`config.mk`:
```
export PLATFORM = asap7
export DESIGN_NAME = uart_phy_lite_flat
export DESIGN_NICKNAME = d
export VERILOG_FILES = /design/src/rtl/uart_phy_lite_if.sv /design/src/rtl/uart_phy_lite.sv /design/src/flat_wrapper.sv
export SDC_FILE = /design/constraint.sdc
export NUM_CORES = 1
export LEC_CHECK = 0
export ABC_AREA = 1
export BUFFER_PORTS_ARGS = -buffer_cell BUFx2_ASAP7_75t_R
export CAP_MARGIN = 20
export CORE_MARGIN = 1.5
export CORE_UTILIZATION = 35
export CORNER = TC
export CTS_CLUSTER_DIAMETER = 40
export CTS_CLUSTER_SIZE = 14
export DETAILED_ROUTE_END_ITERATION = 8
export PLACE_DENSITY_LB_ADDON = 0.05
export SETUP_SLACK_MARGIN = 40.0
export SYNTH_ARGS = -nofsm -noshare
export SYNTH_HDL_FRONTEND = slang
export SYNTH_SLANG_ARGS = --single-unit
```
`constraint.sdc`:
```
# times in ps, capacitances in fF
create_clock -name clka -period 260 [get_ports clka]
set_clock_uncertainty 5 [all_clocks]
set_input_delay 13 -clock clka [delete_from_list [all_inputs] [get_ports clka]]
set_output_delay 13 -clock clka [all_outputs]
set_load 2 [all_outputs]
```
`src/rtl/uart_phy_lite_if.sv`:
```
// uart_phy_lite_if: byte-level TX/RX handshake and status pulses between the UART register block and the PHY.
interface uart_phy_lite_if;
  logic [7:0] tx_data;
  logic       tx_valid;
  logic       tx_ready;
  logic [7:0] rx_data;
  logic       rx_valid;
  logic       rx_ready;
  logic       rx_frame_err;
  logic       rx_overrun;
  modport slave (input tx_data, tx_valid, rx_ready, output tx_ready, rx_data, rx_valid, rx_frame_err, rx_overrun);
  modport master (output tx_data, tx_valid, rx_ready, input tx_ready, rx_data, rx_valid, rx_frame_err, rx_overrun);
endinterface

```
`src/rtl/uart_phy_lite.sv`:
```
// uart_phy_lite: 8N1 UART PHY serialising bytes onto uart_tx and deserialising uart_rx into a held byte.
module uart_phy_lite #(
  parameter int CLK_FREQ  = 50000000,
  parameter int BAUD_RATE = 115200
) (
  input  logic            clka,
  input  logic            rstn,
  uart_phy_lite_if.slave  bus,
  output logic            uart_tx,
  input  logic            uart_rx
);
  localparam int DIVISOR = CLK_FREQ / BAUD_RATE;
  localparam int CW = $clog2(DIVISOR + 1);
  localparam logic [CW-1:0] DIV = CW'(DIVISOR);
  localparam logic [CW-1:0] HALF = CW'(DIVISOR / 2);
  localparam logic [CW-1:0] CNT1 = CW'(1);
  if (DIVISOR < 4) begin : g_div_chk
    $error("uart_phy_lite: DIVISOR must be >= 4");
  end
  typedef enum logic [1:0] {IDLE, START, DATA, STOP} state_t;
  state_t          tx_st_q;
  logic [CW-1:0]   tx_cnt_q;
  logic [2:0]      tx_idx_q;
  logic [7:0]      tx_sh_q;
  logic            tx_q;
  logic            tx_ready_q;
  // Each phase lasts exactly DIVISOR edges: loaded with DIVISOR, transitions when it reads 1.
  always_ff @(posedge clka or negedge rstn) begin
    if (!rstn) begin
      tx_st_q    <= IDLE;
      tx_cnt_q   <= '0;
      tx_idx_q   <= '0;
      tx_sh_q    <= '0;
      tx_q       <= 1'b1;
      tx_ready_q <= 1'b1;
    end else begin
      case (tx_st_q)
        IDLE: if (bus.tx_valid) begin
          tx_st_q    <= START;
          tx_cnt_q   <= DIV;
          tx_sh_q    <= bus.tx_data;
          tx_q       <= 1'b0;
          tx_ready_q <= 1'b0;
        end
        START: if (tx_cnt_q == CNT1) begin
          tx_st_q  <= DATA;
          tx_cnt_q <= DIV;
          tx_idx_q <= '0;
          tx_q     <= tx_sh_q[0];
        end else tx_cnt_q <= tx_cnt_q - 1'b1;
        DATA: if (tx_cnt_q == CNT1) begin
          tx_st_q  <= (tx_idx_q == 3'd7) ? STOP : DATA;
          tx_cnt_q <= DIV;
          tx_idx_q <= tx_idx_q + 1'b1;
          tx_sh_q  <= tx_sh_q >> 1;
          tx_q     <= (tx_idx_q == 3'd7) ? 1'b1 : tx_sh_q[1];
        end else tx_cnt_q <= tx_cnt_q - 1'b1;
        default: if (tx_cnt_q == CNT1) begin
          tx_st_q    <= IDLE;
          tx_ready_q <= 1'b1;
        end else tx_cnt_q <= tx_cnt_q - 1'b1;
      endcase
    end
  end
  logic [1:0]      sync_q;
  logic            rxs;
  state_t          rx_st_q;
  logic [CW-1:0]   rx_cnt_q;
  logic [2:0]      rx_idx_q;
  logic [7:0]      rx_sh_q;
  logic [7:0]      rx_data_q;
  logic            rx_valid_q;
  logic            ferr_q;
  logic            ovr_q;
  assign rxs = sync_q[1];
  always_ff @(posedge clka or negedge rstn) begin
    if (!rstn) sync_q <= 2'b11;
    else sync_q <= {sync_q[0], uart_rx};
  end
  // Returning to IDLE at mid-stop leaves half a bit to catch the next start edge.
  always_ff @(posedge clka or negedge rstn) begin
    if (!rstn) begin
      rx_st_q    <= IDLE;
      rx_cnt_q   <= '0;
      rx_idx_q   <= '0;
      rx_sh_q    <= '0;
      rx_data_q  <= '0;
      rx_valid_q <= 1'b0;
      ferr_q     <= 1'b0;
      ovr_q      <= 1'b0;
    end else begin
      ferr_q <= 1'b0;
      ovr_q  <= 1'b0;
      if (rx_valid_q && bus.rx_ready) rx_valid_q <= 1'b0;
      case (rx_st_q)
        IDLE: if (!rxs) begin
          rx_st_q  <= START;
          rx_cnt_q <= HALF;
        end
        START: if (rx_cnt_q == CNT1) begin
          rx_st_q  <= rxs ? IDLE : DATA;
          rx_cnt_q <= DIV;
          rx_idx_q <= '0;
        end else rx_cnt_q <= rx_cnt_q - 1'b1;
        DATA: if (rx_cnt_q == CNT1) begin
          rx_st_q  <= (rx_idx_q == 3'd7) ? STOP : DATA;
          rx_cnt_q <= DIV;
          rx_idx_q <= rx_idx_q + 1'b1;
          rx_sh_q  <= {rxs, rx_sh_q[7:1]};
        end else rx_cnt_q <= rx_cnt_q - 1'b1;
        default: if (rx_cnt_q == CNT1) begin
          rx_st_q <= IDLE;
          if (!rxs) ferr_q <= 1'b1;
          else if (!rx_valid_q || bus.rx_ready) begin
            rx_data_q  <= rx_sh_q;
            rx_valid_q <= 1'b1;
          end else ovr_q <= 1'b1;
        end else rx_cnt_q <= rx_cnt_q - 1'b1;
      endcase
    end
  end
  assign uart_tx          = tx_q;
  assign bus.tx_ready     = tx_ready_q;
  assign bus.rx_data      = rx_data_q;
  assign bus.rx_valid     = rx_valid_q;
  assign bus.rx_frame_err = ferr_q;
  assign bus.rx_overrun   = ovr_q;
endmodule

```
`src/flat_wrapper.sv`:
```
// flat-port wrapper written by rule: the top's interface ports become plain ports
module uart_phy_lite_flat 
#(
  parameter int CLK_FREQ  = 50000000,
  parameter int BAUD_RATE = 115200
)
  (clka, rstn, uart_tx, uart_rx, bus_tx_data, bus_tx_valid, bus_rx_ready, bus_tx_ready, bus_rx_data, bus_rx_valid, bus_rx_frame_err, bus_rx_overrun);
  uart_phy_lite_if bus_i ();
  input  logic clka;
  input  logic rstn;
  output logic uart_tx;
  input  logic uart_rx;
  input wire logic [$bits(bus_i.tx_data)-1:0] bus_tx_data;
  input wire logic [$bits(bus_i.tx_valid)-1:0] bus_tx_valid;
  input wire logic [$bits(bus_i.rx_ready)-1:0] bus_rx_ready;
  output wire logic [$bits(bus_i.tx_ready)-1:0] bus_tx_ready;
  output wire logic [$bits(bus_i.rx_data)-1:0] bus_rx_data;
  output wire logic [$bits(bus_i.rx_valid)-1:0] bus_rx_valid;
  output wire logic [$bits(bus_i.rx_frame_err)-1:0] bus_rx_frame_err;
  output wire logic [$bits(bus_i.rx_overrun)-1:0] bus_rx_overrun;
  assign bus_i.tx_data = bus_tx_data;
  assign bus_i.tx_valid = bus_tx_valid;
  assign bus_i.rx_ready = bus_rx_ready;
  assign bus_tx_ready = bus_i.tx_ready;
  assign bus_rx_data = bus_i.rx_data;
  assign bus_rx_valid = bus_i.rx_valid;
  assign bus_rx_frame_err = bus_i.rx_frame_err;
  assign bus_rx_overrun = bus_i.rx_overrun;
  uart_phy_lite #(.CLK_FREQ(CLK_FREQ), .BAUD_RATE(BAUD_RATE)) u_core (.clka(clka), .rstn(rstn), .bus(bus_i), .uart_tx(uart_tx), .uart_rx(uart_rx));
endmodule
```
==> qor.yml, run 1 <==
die:
  num_rows: 44
  io_pins: 26
  die_w_um: 15.0
  dieHeight_um: 15.0
  start_util_pct: 35.6
  dieArea_um2: 226
  core_area_um2: 142
synthesis:
  synth-main-ff-cell: "DFFASRHQNx1"
  ys_seq_area_share_pct: 44.1
  syn_area_per_cell_um2: 0.147
  ys_seq_elements: 59
  synthXorXnorAreaFrac_pct: 4.11
  synth-simple-area-share_pct: 29.6
  yosysUniqueCellTypes: 34
  netlist_instances: 346
  synth_warnings: 1
  async_flop_share_pct: 100
  synth_comb_area_leader: "simple AND/OR/NAND/NOR gates"
  synth_fa_ha_area_share_pct: 0
  netlist_area_um2: 50.7
  synth_compound_area_share_pct: 16.6
pwr:
  ir_worst_vdd_mv: 3.28
  power.density_nw_per_um2: 11100
  p_leak_nw: 61.6
timing:
  fin_crit_sh_pct: 96.9
  post-route-min-period_ps: 252
  hold_viol_final: 0
  final-setup-viol-count: 0
  drv_slew: 0
  fmax_ghz: 3.97
  worst_pin_slew_ps: 128
  timing.final.ws_setup_ps: 8.00
  hold_ws_ps: 3.52
  relSlewSlack_pct: 60.1
  rsz0062_at_grt: "true"
grt:
  track_usage_pct: 5.47
  grt_max_degree: 25
  grt.overflow.total: 0
  grt_pass1_vias: 3305
  grt_first_pass_wirelength_um: 1580
layout:
  layout-drive-gt1-share_pct: 41.0
  design_area_um2: 69.7
  fin_util_pct: 48.9
  nets: 540
  seqCellArea_um2: 22.4
  syn2layout_area_growth_pct: 37.4
  multiInputGateArea_um2: 27.5
  diodes: 0
  n_fill_cell: 784
run:
  max_cap_viol_count: 0
hold_path:
  hp-class: "primary input to flop"
clock_tree:
  cts_buffer_depth: 2
  cts_buffers: 9
  cts_max_level: 3
  cts_tree: "built"
  clkSinkCount: 59
  path_clk_slew_ps: 20
  cts_root_buffer: "BUFx4"
  clock_latency_ps: 62
worst_setup_path:
  worstPathRequired_ps: 299
  end_kind: "flop"
  setup.worst_path.class: "flop to flop"
  r2r_setup_slack_ps: 8
  crit_path_max_fanout: 8
  startpoint_type: "flop"
  arrival_ps: 291
place:
  dpl_cell_area_um2: 61.5
  place_congestion: 0.496
  preCtsSetupSlack_ps: 4.23
  dp_hpwl_um: 680
  io_buffers: 25
drt:
  num_vias: 3503
  wl_m2_um: 410
  drt_iter0_drc: 82
  post-route-drc-count: 0
  routed_wl_um: 950
  dr.pass1.iters: 2
  topRoutingLayerUsed: "M5"
  m4_length_um: 34
  wl_m3_um: 476
  vias_per_cell: 5.65
  wire_per_inst_um: 1.53
  ant_nets: 0
run_status:
  status: "complete, no violations"
## per-stage QoR
step	TNS, ps	cells	power, mW
5_1_grt	-5.58	620	0.805
4_1_cts	0	609	0.769
2_1_floorplan	-95.5	404	0.449
3_5_place_dp	0	554	0.504
6_report	0	620	0.773
3_3_place_gp	0	554	0.503
## state kept, by name, indices dropped and copies added (netlist names), 2 cells and up
| register | flops |
|---|---|
| u_core.rx_st_q | 2 |
| u_core.bus.rx_data | 8 |
| u_core.tx_sh_q | 8 |
| u_core.rx_sh_q | 8 |
| u_core.tx_idx_q | 3 |
| u_core.tx_st_q | 2 |
| u_core.tx_cnt_q | 9 |
| u_core.sync_q | 2 |
| u_core.rx_cnt_q | 9 |
| u_core.rx_idx_q | 3 |
## power breakdown
group | internal (mW) | leakage, nW | switching, mW
clock | 0.131 | 2.37 | 0.0975
combinational | 0.141 | 49.8 | 0.131
sequential | 0.242 | 9.45 | 0.0299
total | 0.514 | 61.6 | 0.259
## final cells by class
class,count,area share (%)
flip-flops and latches,59,32.1
well taps,88,3.68
repair buffers,115,15.0
inverters,51,3.43
tie cells,59,3.70
multi-input cells,232,39.4
clock buffers,16,2.72
## kinds of logic (layout without fill, tap and decap cells)
logic type	Yosys count	in the layout
AND/OR/NAND/NOR	141	142
buffers and inverters	55	182
XOR/XNOR	13	13
flip-flops	59	59
other	1	59
AO/OA/AOI/OAI	77	77
## worst paths after layout
kind,endpoint,start,cells past startpoint
setup / recovery,u_core.rx_cnt_q[6]$_DFFE_PN0P_,u_core.rx_cnt_q[4]$_DFFE_PN0P_,6
hold / removal,u_core.tx_sh_q[3]$_DFFE_PN0P_,bus_tx_data[3],5
setup reg to reg,u_core.rx_cnt_q[6]$_DFFE_PN0P_,u_core.rx_cnt_q[4]$_DFFE_PN0P_,6
hold reg to reg,u_core.sync_q[1]$_DFF_PN1_,u_core.sync_q[0]$_DFF_PN1_,1
max in group asynchronous,u_core.bus.tx_ready$_DFFE_PN1P_,rstn,5
min in group asynchronous,u_core.bus.rx_data[0]$_DFFE_PN0P_,rstn,5
## repair_timing
action,4_1_cts,5_1_grt
setup endpoints to repair,54,56
setup buffers,17,9
gates resized for setup,27,17
endpoints found under the hold margin,30,2
gates cloned,2,0
hold buffers,20,2
pin swaps,38,24
## critical path: stages (launching register included)
cell and delay (ps):
DFFASRHQNx1 71, NAND2x2 24, NOR2x2 23, NAND3x2 26
OA21x2 50, OAI21x1 20, NAND2x1 13
## synth_stat cells (all sizes together), types with 4 or more instances
library cell	instances	share of area, %
OAI21	22	5.1
OR3	7	1.2
AO21	27	4.7
AND3	10	2.0
AOI21	10	2.3
INV	51	4.5
NOR2	40	7.7
OAI22	6	1.7
NAND3	12	4.6
OA21	5	1.0
NAND2	63	12
AND2	5	0.98
DFFASRHQN	59	44
XOR2	11	3.5
BUF	4	0.98
## cell usage in the layout, fill, tap and decap left out, drive strengths merged
master and n:
XNOR2 2, NAND2 63, NOR2 40, OAI21 22, AND2 5, AO22 2, OR2 1, OA21 5
AND3 10, AOI21 10, OAI22 6, NAND3 13, NOR3 2, TIEHI 59, OR3 7, AOI22 2
INV 51, AO21 27, AO32 1, AND4 1, DFFASRHQN 59, BUF 131, XOR2 11, OA22 2
## layer usage
metal,global-route usage [%],up-vias
M7,0,-
M6,0,0
M5,2.17,0
M4,1.51,30
M3,10.8,69
M2,12.1,1994
M1,-,1410
No activity file was read; power rests on OpenSTA's default activity.
==> run 2, diff against run 1 <==
--- a/config.mk
+++ b/config.mk
@@ -15,6 +15,7 @@
 export CTS_CLUSTER_SIZE = 14
 export DETAILED_ROUTE_END_ITERATION = 8
 export PLACE_DENSITY_LB_ADDON = 0.05
+export RECOVER_POWER = 50
 export SETUP_SLACK_MARGIN = 40.0
 export SYNTH_ARGS = -nofsm -noshare
 export SYNTH_HDL_FRONTEND = slang
==> run 2 against run 1 <==
- first-iteration DRC count stayed put
- largest power group unchanged
- global-route usage stayed put
- hold slack stayed put
- routed wire length stayed put
==> qor.yml, run 2 (synthesis gave the netlist of run 1 again) <==
run_status:
  status: "complete, no violations"
clock_tree:
  cts_max_level: 3  # unchanged
  clkSinkCount: 59  # unchanged
  path_clk_slew_ps: 20  # about the same
  cts_tree: "built"
  cts_buffers: 9  # unchanged
  clock_latency_ps: 62  # about the same
  cts_root_buffer: "BUFx4"
  cts_buffer_depth: 2  # unchanged
drt:
  dr.pass1.iters: 2  # unchanged
  vias_per_cell: 5.65  # about the same
  routed_wl_um: 950  # unchanged
  wire_per_inst_um: 1.53  # unchanged
  drt_iter0_drc: 82  # unchanged
  ant_nets: 0  # unchanged
  num_vias: 3505  # +0.057%
  post-route-drc-count: 0  # unchanged
die:
  start_util_pct: 35.6  # unchanged
  num_rows: 44  # unchanged
  io_pins: 26  # unchanged
  dieHeight_um: 15.0  # unchanged
  die_w_um: 15.0  # unchanged
  core_area_um2: 142  # unchanged
  dieArea_um2: 226  # unchanged
worst_setup_path:
  path_buf_inv: 0  # unchanged
  startpoint_type: "flop"
  crit_family: "simple AND/OR/NAND/NOR gates"
  reg2reg_to: "u_core.rx_cnt_q[6]$_DFFE_PN0P_"
  cp_slowest_stage_delay_ps: 71  # about the same
  r2r_setup_slack_ps: 8  # about the same
  path_cells: "NAND2x2, NOR2x2, NAND3x2, OA21x2, OAI21x1, NAND2x1"
  r2r_cells: 6  # unchanged
  worstPathRequired_ps: 299  # about the same
  cp_slowest_cell: "DFFASRHQNx1"
  rr_startpoint: "u_core.rx_cnt_q[4]$_DFFE_PN0P_"
  crit_path_max_fanout: 8  # unchanged
  end_kind: "flop"
  setup.worst_path.class: "flop to flop"
  arrival_ps: 291  # about the same
hold_path:
  hp-class: "primary input to flop"
  min_path_cells: 5  # unchanged
  min_from: "bus_tx_data[3]"
  hold_end: "u_core.tx_sh_q[3]$_DFFE_PN0P_"
place:
  dp_cells: 554  # unchanged
  dpl_cell_area_um2: 61.5  # unchanged
  place_congestion: 0.496  # unchanged
  dp_hpwl_um: 680  # unchanged
  io_buffers: 25  # unchanged
  preCtsSetupSlack_ps: 4.23  # unchanged
grt:
  grt_max_degree: 25  # unchanged
  grt_pass1_vias: 3305  # unchanged
  grt_first_pass_wirelength_um: 1580  # unchanged
  grt.overflow.total: 0  # unchanged
  track_usage_pct: 5.47  # unchanged
layout:
  final_cell_mix: "DFFASRHQNx1, TIEHIx1, BUFx2, BUFx3, INVx1"
  fin_util_pct: 48.9  # -0.061 points
  fin_cells: 620  # unchanged
  layout-drive-gt1-share_pct: 41.0  # unchanged
  diodes: 0  # unchanged
  reg_top3: "u_core.rx_cnt_q (9), u_core.tx_cnt_q (9)"
  nets: 540  # unchanged
  design_area_um2: 69.6  # -0.13%
  syn2layout_area_growth_pct: 37.2
timing:
  hold_ws_ps: 3.52  # unchanged
  relSlewSlack_pct: 60.1  # unchanged
  drv_slew: 0  # unchanged
  final-setup-viol-count: 0  # unchanged
  rsz0062_at_grt: "true"
  fin_crit_sh_pct: 96.9  # about the same
  fmax_ghz: 3.97  # unchanged
  timing.final.ws_setup_ps: 8.00  # -0.0000300 ps
  post-route-min-period_ps: 252  # +0.0000300 ps
  hold_viol_final: 0  # unchanged
  fin_tns_setup_ps: 0  # unchanged
  worst_pin_slew_ps: 128  # unchanged
pwr:
  p_leak_nw: 61.4  # -0.28%
  power.density_nw_per_um2: 11100  # about the same
  ir_worst_vdd_mv: 3.29  # about the same
  total_power_mw: 0.772  # about the same
run:
  max_cap_viol_count: 0  # unchanged
[run 2: layer usage]
metal  global-route usage, %  wire [um]  share of wire, %  vias up
M4                      1.51         34               3.6       30
M5                      2.17         29               3.1        0
M7                         0          0                 0        -
M1                         -          -                 -     1410
M2                      12.1        410                43     1996
M3                      10.8        476                50       69
M6                         0          0                 0        0
[run 2: worst max-delay path by stage]
stage	start	end	slack, ps	cells past startpoint
floorplan	u_core.tx_cnt_q[1]$_DFFE_PN0P_	u_core.tx_cnt_q[5]$_DFFE_PN0P_	-10	7
detailed placement	u_core.rx_cnt_q[3]$_DFFE_PN0P_	u_core.bus.rx_data[5]$_DFFE_PN0P_	4	7
global route	u_core.rx_cnt_q[4]$_DFFE_PN0P_	u_core.rx_cnt_q[6]$_DFFE_PN0P_	-2	6
global placement	u_core.rx_cnt_q[8]$_DFFE_PN0P_	u_core.bus.rx_data[5]$_DFFE_PN0P_	8	7
CTS	u_core.rx_cnt_q[4]$_DFFE_PN0P_	u_core.bus.rx_data[4]$_DFFE_PN0P_	7	7
finish	u_core.rx_cnt_q[4]$_DFFE_PN0P_	u_core.rx_cnt_q[6]$_DFFE_PN0P_	8	6
[run 2: report_power, final]
| part | leakage [nW] | internal, mW | total, mW | switching (mW) |
|---|---|---|---|---|
| Clock | 2.37 | 0.131 | 0.228 | 0.0975 |
| Sequential | 9.45 | 0.242 | 0.272 | 0.0299 |
| Combinational | 49.6 | 0.140 | 0.272 | 0.131 |
| Total | 61.4 | 0.514 | 0.772 | 0.258 |
[run 2: repair_timing]
item / in CTS / in global routing
resized for setup: 27 / 17
hold buffers: 20 / 2
hold endpoints to repair: 30 / 2
gates cloned: 2 / 0
pin swaps: 38 / 24
setup endpoints to repair: 54 / 56
setup buffers: 17 / 9
[run 2: worst reg2reg max path, delay by kind of cell (launching register included)]
| kind | cells | stage delay, ps |
|---|---|---|
| simple gates | 4 | 88 |
| compound gates | 2 | 71 |
| flops | 1 | 71 |
[run 2: layout make-up]
type / count / area, um^2
Tie cell: 59 / 2.58
Fill cell: 784 / 72.8
Timing Repair Buffer: 115 / 10.4
Multi-Input combinational cell: 232 / 27.5
Inverter: 51 / 2.39
Sequential cell: 59 / 22.4
Clock buffer: 16 / 1.90
Tap cell: 88 / 2.57
==> run 3, diff against run 2 <==
--- a/config.mk
+++ b/config.mk
@@ -7,9 +7,9 @@
 export LEC_CHECK = 0
 export ABC_AREA = 1
 export BUFFER_PORTS_ARGS = -buffer_cell BUFx2_ASAP7_75t_R
-export CAP_MARGIN = 20
+export CAP_MARGIN = 10
 export CORE_MARGIN = 1.5
-export CORE_UTILIZATION = 35
+export CORE_UTILIZATION = 45
 export CORNER = TC
 export CTS_CLUSTER_DIAMETER = 40
 export CTS_CLUSTER_SIZE = 14
==> run 3 against run 2 <==
- critical path depth increased by 1
- first-iteration DRC count decreased by 35%
- largest cell class unchanged
- critical path type unchanged
- largest power group unchanged
- highest routed layer unchanged
- clock power decreased by 25%
==> qor.yml, run 3 (synthesis gave the netlist of run 1 again) <==
run_status:
  status: "complete, no violations"
clock_tree:
  clkSinkCount: 59  # unchanged
  clock_latency_ps: 62  # about the same
  path_clk_slew_ps: 32  # +12 ps
  cts_root_buffer: "BUFx2"
  cts_max_level: 3  # unchanged
  cts_tree: "built"
  cts_buffers: 9  # unchanged
  cts_buffer_depth: 2  # unchanged
layout:
  nets: 542  # +0.37%
  design_area_um2: 68.3  # -1.8%
  diodes: 0  # unchanged
  reg_top3: "u_core.rx_cnt_q (9), u_core.tx_cnt_q (9)"
  final_cell_mix: "BUFx2, DFFASRHQNx1, TIEHIx1, BUFx3, INVx1"
  final_common_cell: "BUFx2"
  syn2layout_area_growth_pct: 34.7
  layout-drive-gt1-share_pct: 41.0  # about the same
  fin_util_pct: 62.9  # +14 points
timing:
  worst_pin_slew_ps: 122  # -6.08 ps
  rsz0062_at_grt: "true"
  post-route-min-period_ps: 251  # -1.45 ps
  final-setup-viol-count: 0  # unchanged
  fin_crit_sh_pct: 96.4  # -0.56 points
  timing.final.ws_setup_ps: 9.45  # +1.45 ps
  drv_slew: 0  # unchanged
  hold_viol_final: 0  # unchanged
  relSlewSlack_pct: 62.0  # +1.9 points
  fmax_ghz: 3.99  # +0.58%
worst_setup_path:
  worstPathRequired_ps: 301  # +3 ps
  cp_slowest_stage_delay_ps: 75  # +4 ps
  r2r_cells: 7  # +1
  path_cells: "NAND2x2, NOR2x2, NAND2x2, NOR2x2, BUFx3, NAND3x1, OA21x2"
  startpoint_type: "flop"
  crit_family: "simple AND/OR/NAND/NOR gates"
  crit_cells: 7  # +1
  setup.worst_path.class: "flop to flop"
  arrival_ps: 292  # about the same
  reg2reg_to: "u_core.rx_idx_q[2]$_DFFE_PN0P_"
  rr_startpoint: "u_core.rx_cnt_q[3]$_DFFE_PN0P_"
  cp_slowest_cell: "DFFASRHQNx1"
  path_buf_inv: 1  # +1
  crit_path_max_fanout: 7  # -1
  r2r_setup_slack_ps: 9  # about the same
  end_kind: "flop"
place:
  place_congestion: 0.500  # +0.79%
  io_buffers: 25  # unchanged
  dp_hpwl_um: 631  # -7.1%
  preCtsSetupSlack_ps: 8.10  # +3.87 ps
  dpl_cell_area_um2: 61.0  # -0.85%
drt:
  routed_wl_um: 896  # -5.7%
  post-route-drc-count: 0  # unchanged
  num_vias: 3488  # -0.49%
  ant_nets: 0  # unchanged
  drt_iter0_drc: 53  # -35%
  wire_per_inst_um: 1.47  # -4.1%
  dr.pass1.iters: 3  # +1
  vias_per_cell: 5.72  # +1.1%
pwr:
  total_power_mw: 0.719  # -6.9%
  ir_worst_vdd_mv: 4.61  # +40%
  p_leak_nw: 58.6  # -4.6%
  power.density_nw_per_um2: 10500  # -5.2%
hold_path:
  hold_end: "u_core.sync_q[0]$_DFF_PN1_"
  hp-class: "primary input to flop"
  min_from: "uart_rx"
  min_path_cells: 5  # unchanged
die:
  core_area_um2: 109  # -24%
  start_util_pct: 46.7  # +11 points
  dieArea_um2: 185  # -18%
  die_w_um: 13.6  # -9.5%
  io_pins: 26  # unchanged
  num_rows: 38  # -14%
  dieHeight_um: 13.6  # -9.5%
grt:
  grt_first_pass_wirelength_um: 1580  # -0.13%
  grt.overflow.total: 0  # unchanged
  grt_pass1_vias: 3461  # +4.7%
  grt_max_degree: 23  # -8.0%
  track_usage_pct: 6.54  # +1.1 points
run:
  max_cap_viol_count: 0  # unchanged
## run 3: cell type report
| cell class | count | area [um^2] |
|---|---|---|
| Timing Repair Buffer | 117 | 9.94 |
| Tie cell | 59 | 2.58 |
| Clock inverter | 4 | 0.292 |
| Sequential cell | 59 | 22.4 |
| Clock buffer | 12 | 1.08 |
| Inverter | 51 | 2.38 |
| Multi-Input combinational cell | 232 | 27.5 |
| Tap cell | 76 | 2.22 |
| Fill cell | 583 | 40.3 |
## run 3: where the power goes
part	total, mW	leakage (nW)	internal (mW)	switching, mW
Sequential	0.274	9.45	0.241	0.0325
Combinational	0.273	47.7	0.140	0.133
Clock	0.172	1.47	0.0700	0.102
Total	0.719	58.6	0.451	0.267
## run 3: timing repair
action                     in CTS  in global routing
hold buffers                   27                  1
hold endpoints to repair       45                  1
setup endpoints to repair      54                 56
setup buffers                  17                  6
pin swaps                      33                 26
gates cloned                    3                  0
resized for setup              20                 15
## run 3: per-layer routing
metal,routed length (um),global-route usage [%],up-vias
M1,-,-,1413
M2,354,14.8,1953
M3,460,13.1,105
M4,58,2.08,17
M5,23,1.96,0
M6,0,0,0
M7,0,0,-
## run 3: per-stage QoR
stage               setup TNS [ps]  std cells  hold WS (ps)
finish                           0        610          9.10
detailed placement               0        540          13.6
floorplan                    -95.5        404         -18.7
global placement                 0        540          13.5
global route                     0        610          1.42
CTS                              0        603         0.207
## run 3: how the worst max path moves through the flow
| stage | start | to | slack [ps] |
|---|---|---|---|
| 2_1_floorplan | u_core.tx_cnt_q[1]$_DFFE_PN0P_ | u_core.tx_cnt_q[5]$_DFFE_PN0P_ | -10 |
| 3_3_place_gp | u_core.rx_cnt_q[8]$_DFFE_PN0P_ | u_core.bus.rx_data[4]$_DFFE_PN0P_ | 9 |
| 3_5_place_dp | u_core.rx_cnt_q[8]$_DFFE_PN0P_ | u_core.bus.rx_data[4]$_DFFE_PN0P_ | 8 |
| 4_1_cts | u_core.rx_cnt_q[3]$_DFFE_PN0P_ | u_core.rx_idx_q[2]$_DFFE_PN0P_ | 7 |
| 5_1_grt | u_core.rx_cnt_q[3]$_DFFE_PN0P_ | u_core.bus.rx_data[6]$_DFFE_PN0P_ | 1 |
| 6_report | u_core.rx_cnt_q[3]$_DFFE_PN0P_ | u_core.rx_idx_q[2]$_DFFE_PN0P_ | 9 |
## run 3: worst register-to-register path, stage delays in order (launching register included)
cell and delay [ps]:
DFFASRHQNx1 75, NAND2x2 20, NOR2x2 18, NAND2x2 20, NOR2x2 20, BUFx3 32, NAND3x1 21, OA21x2 24
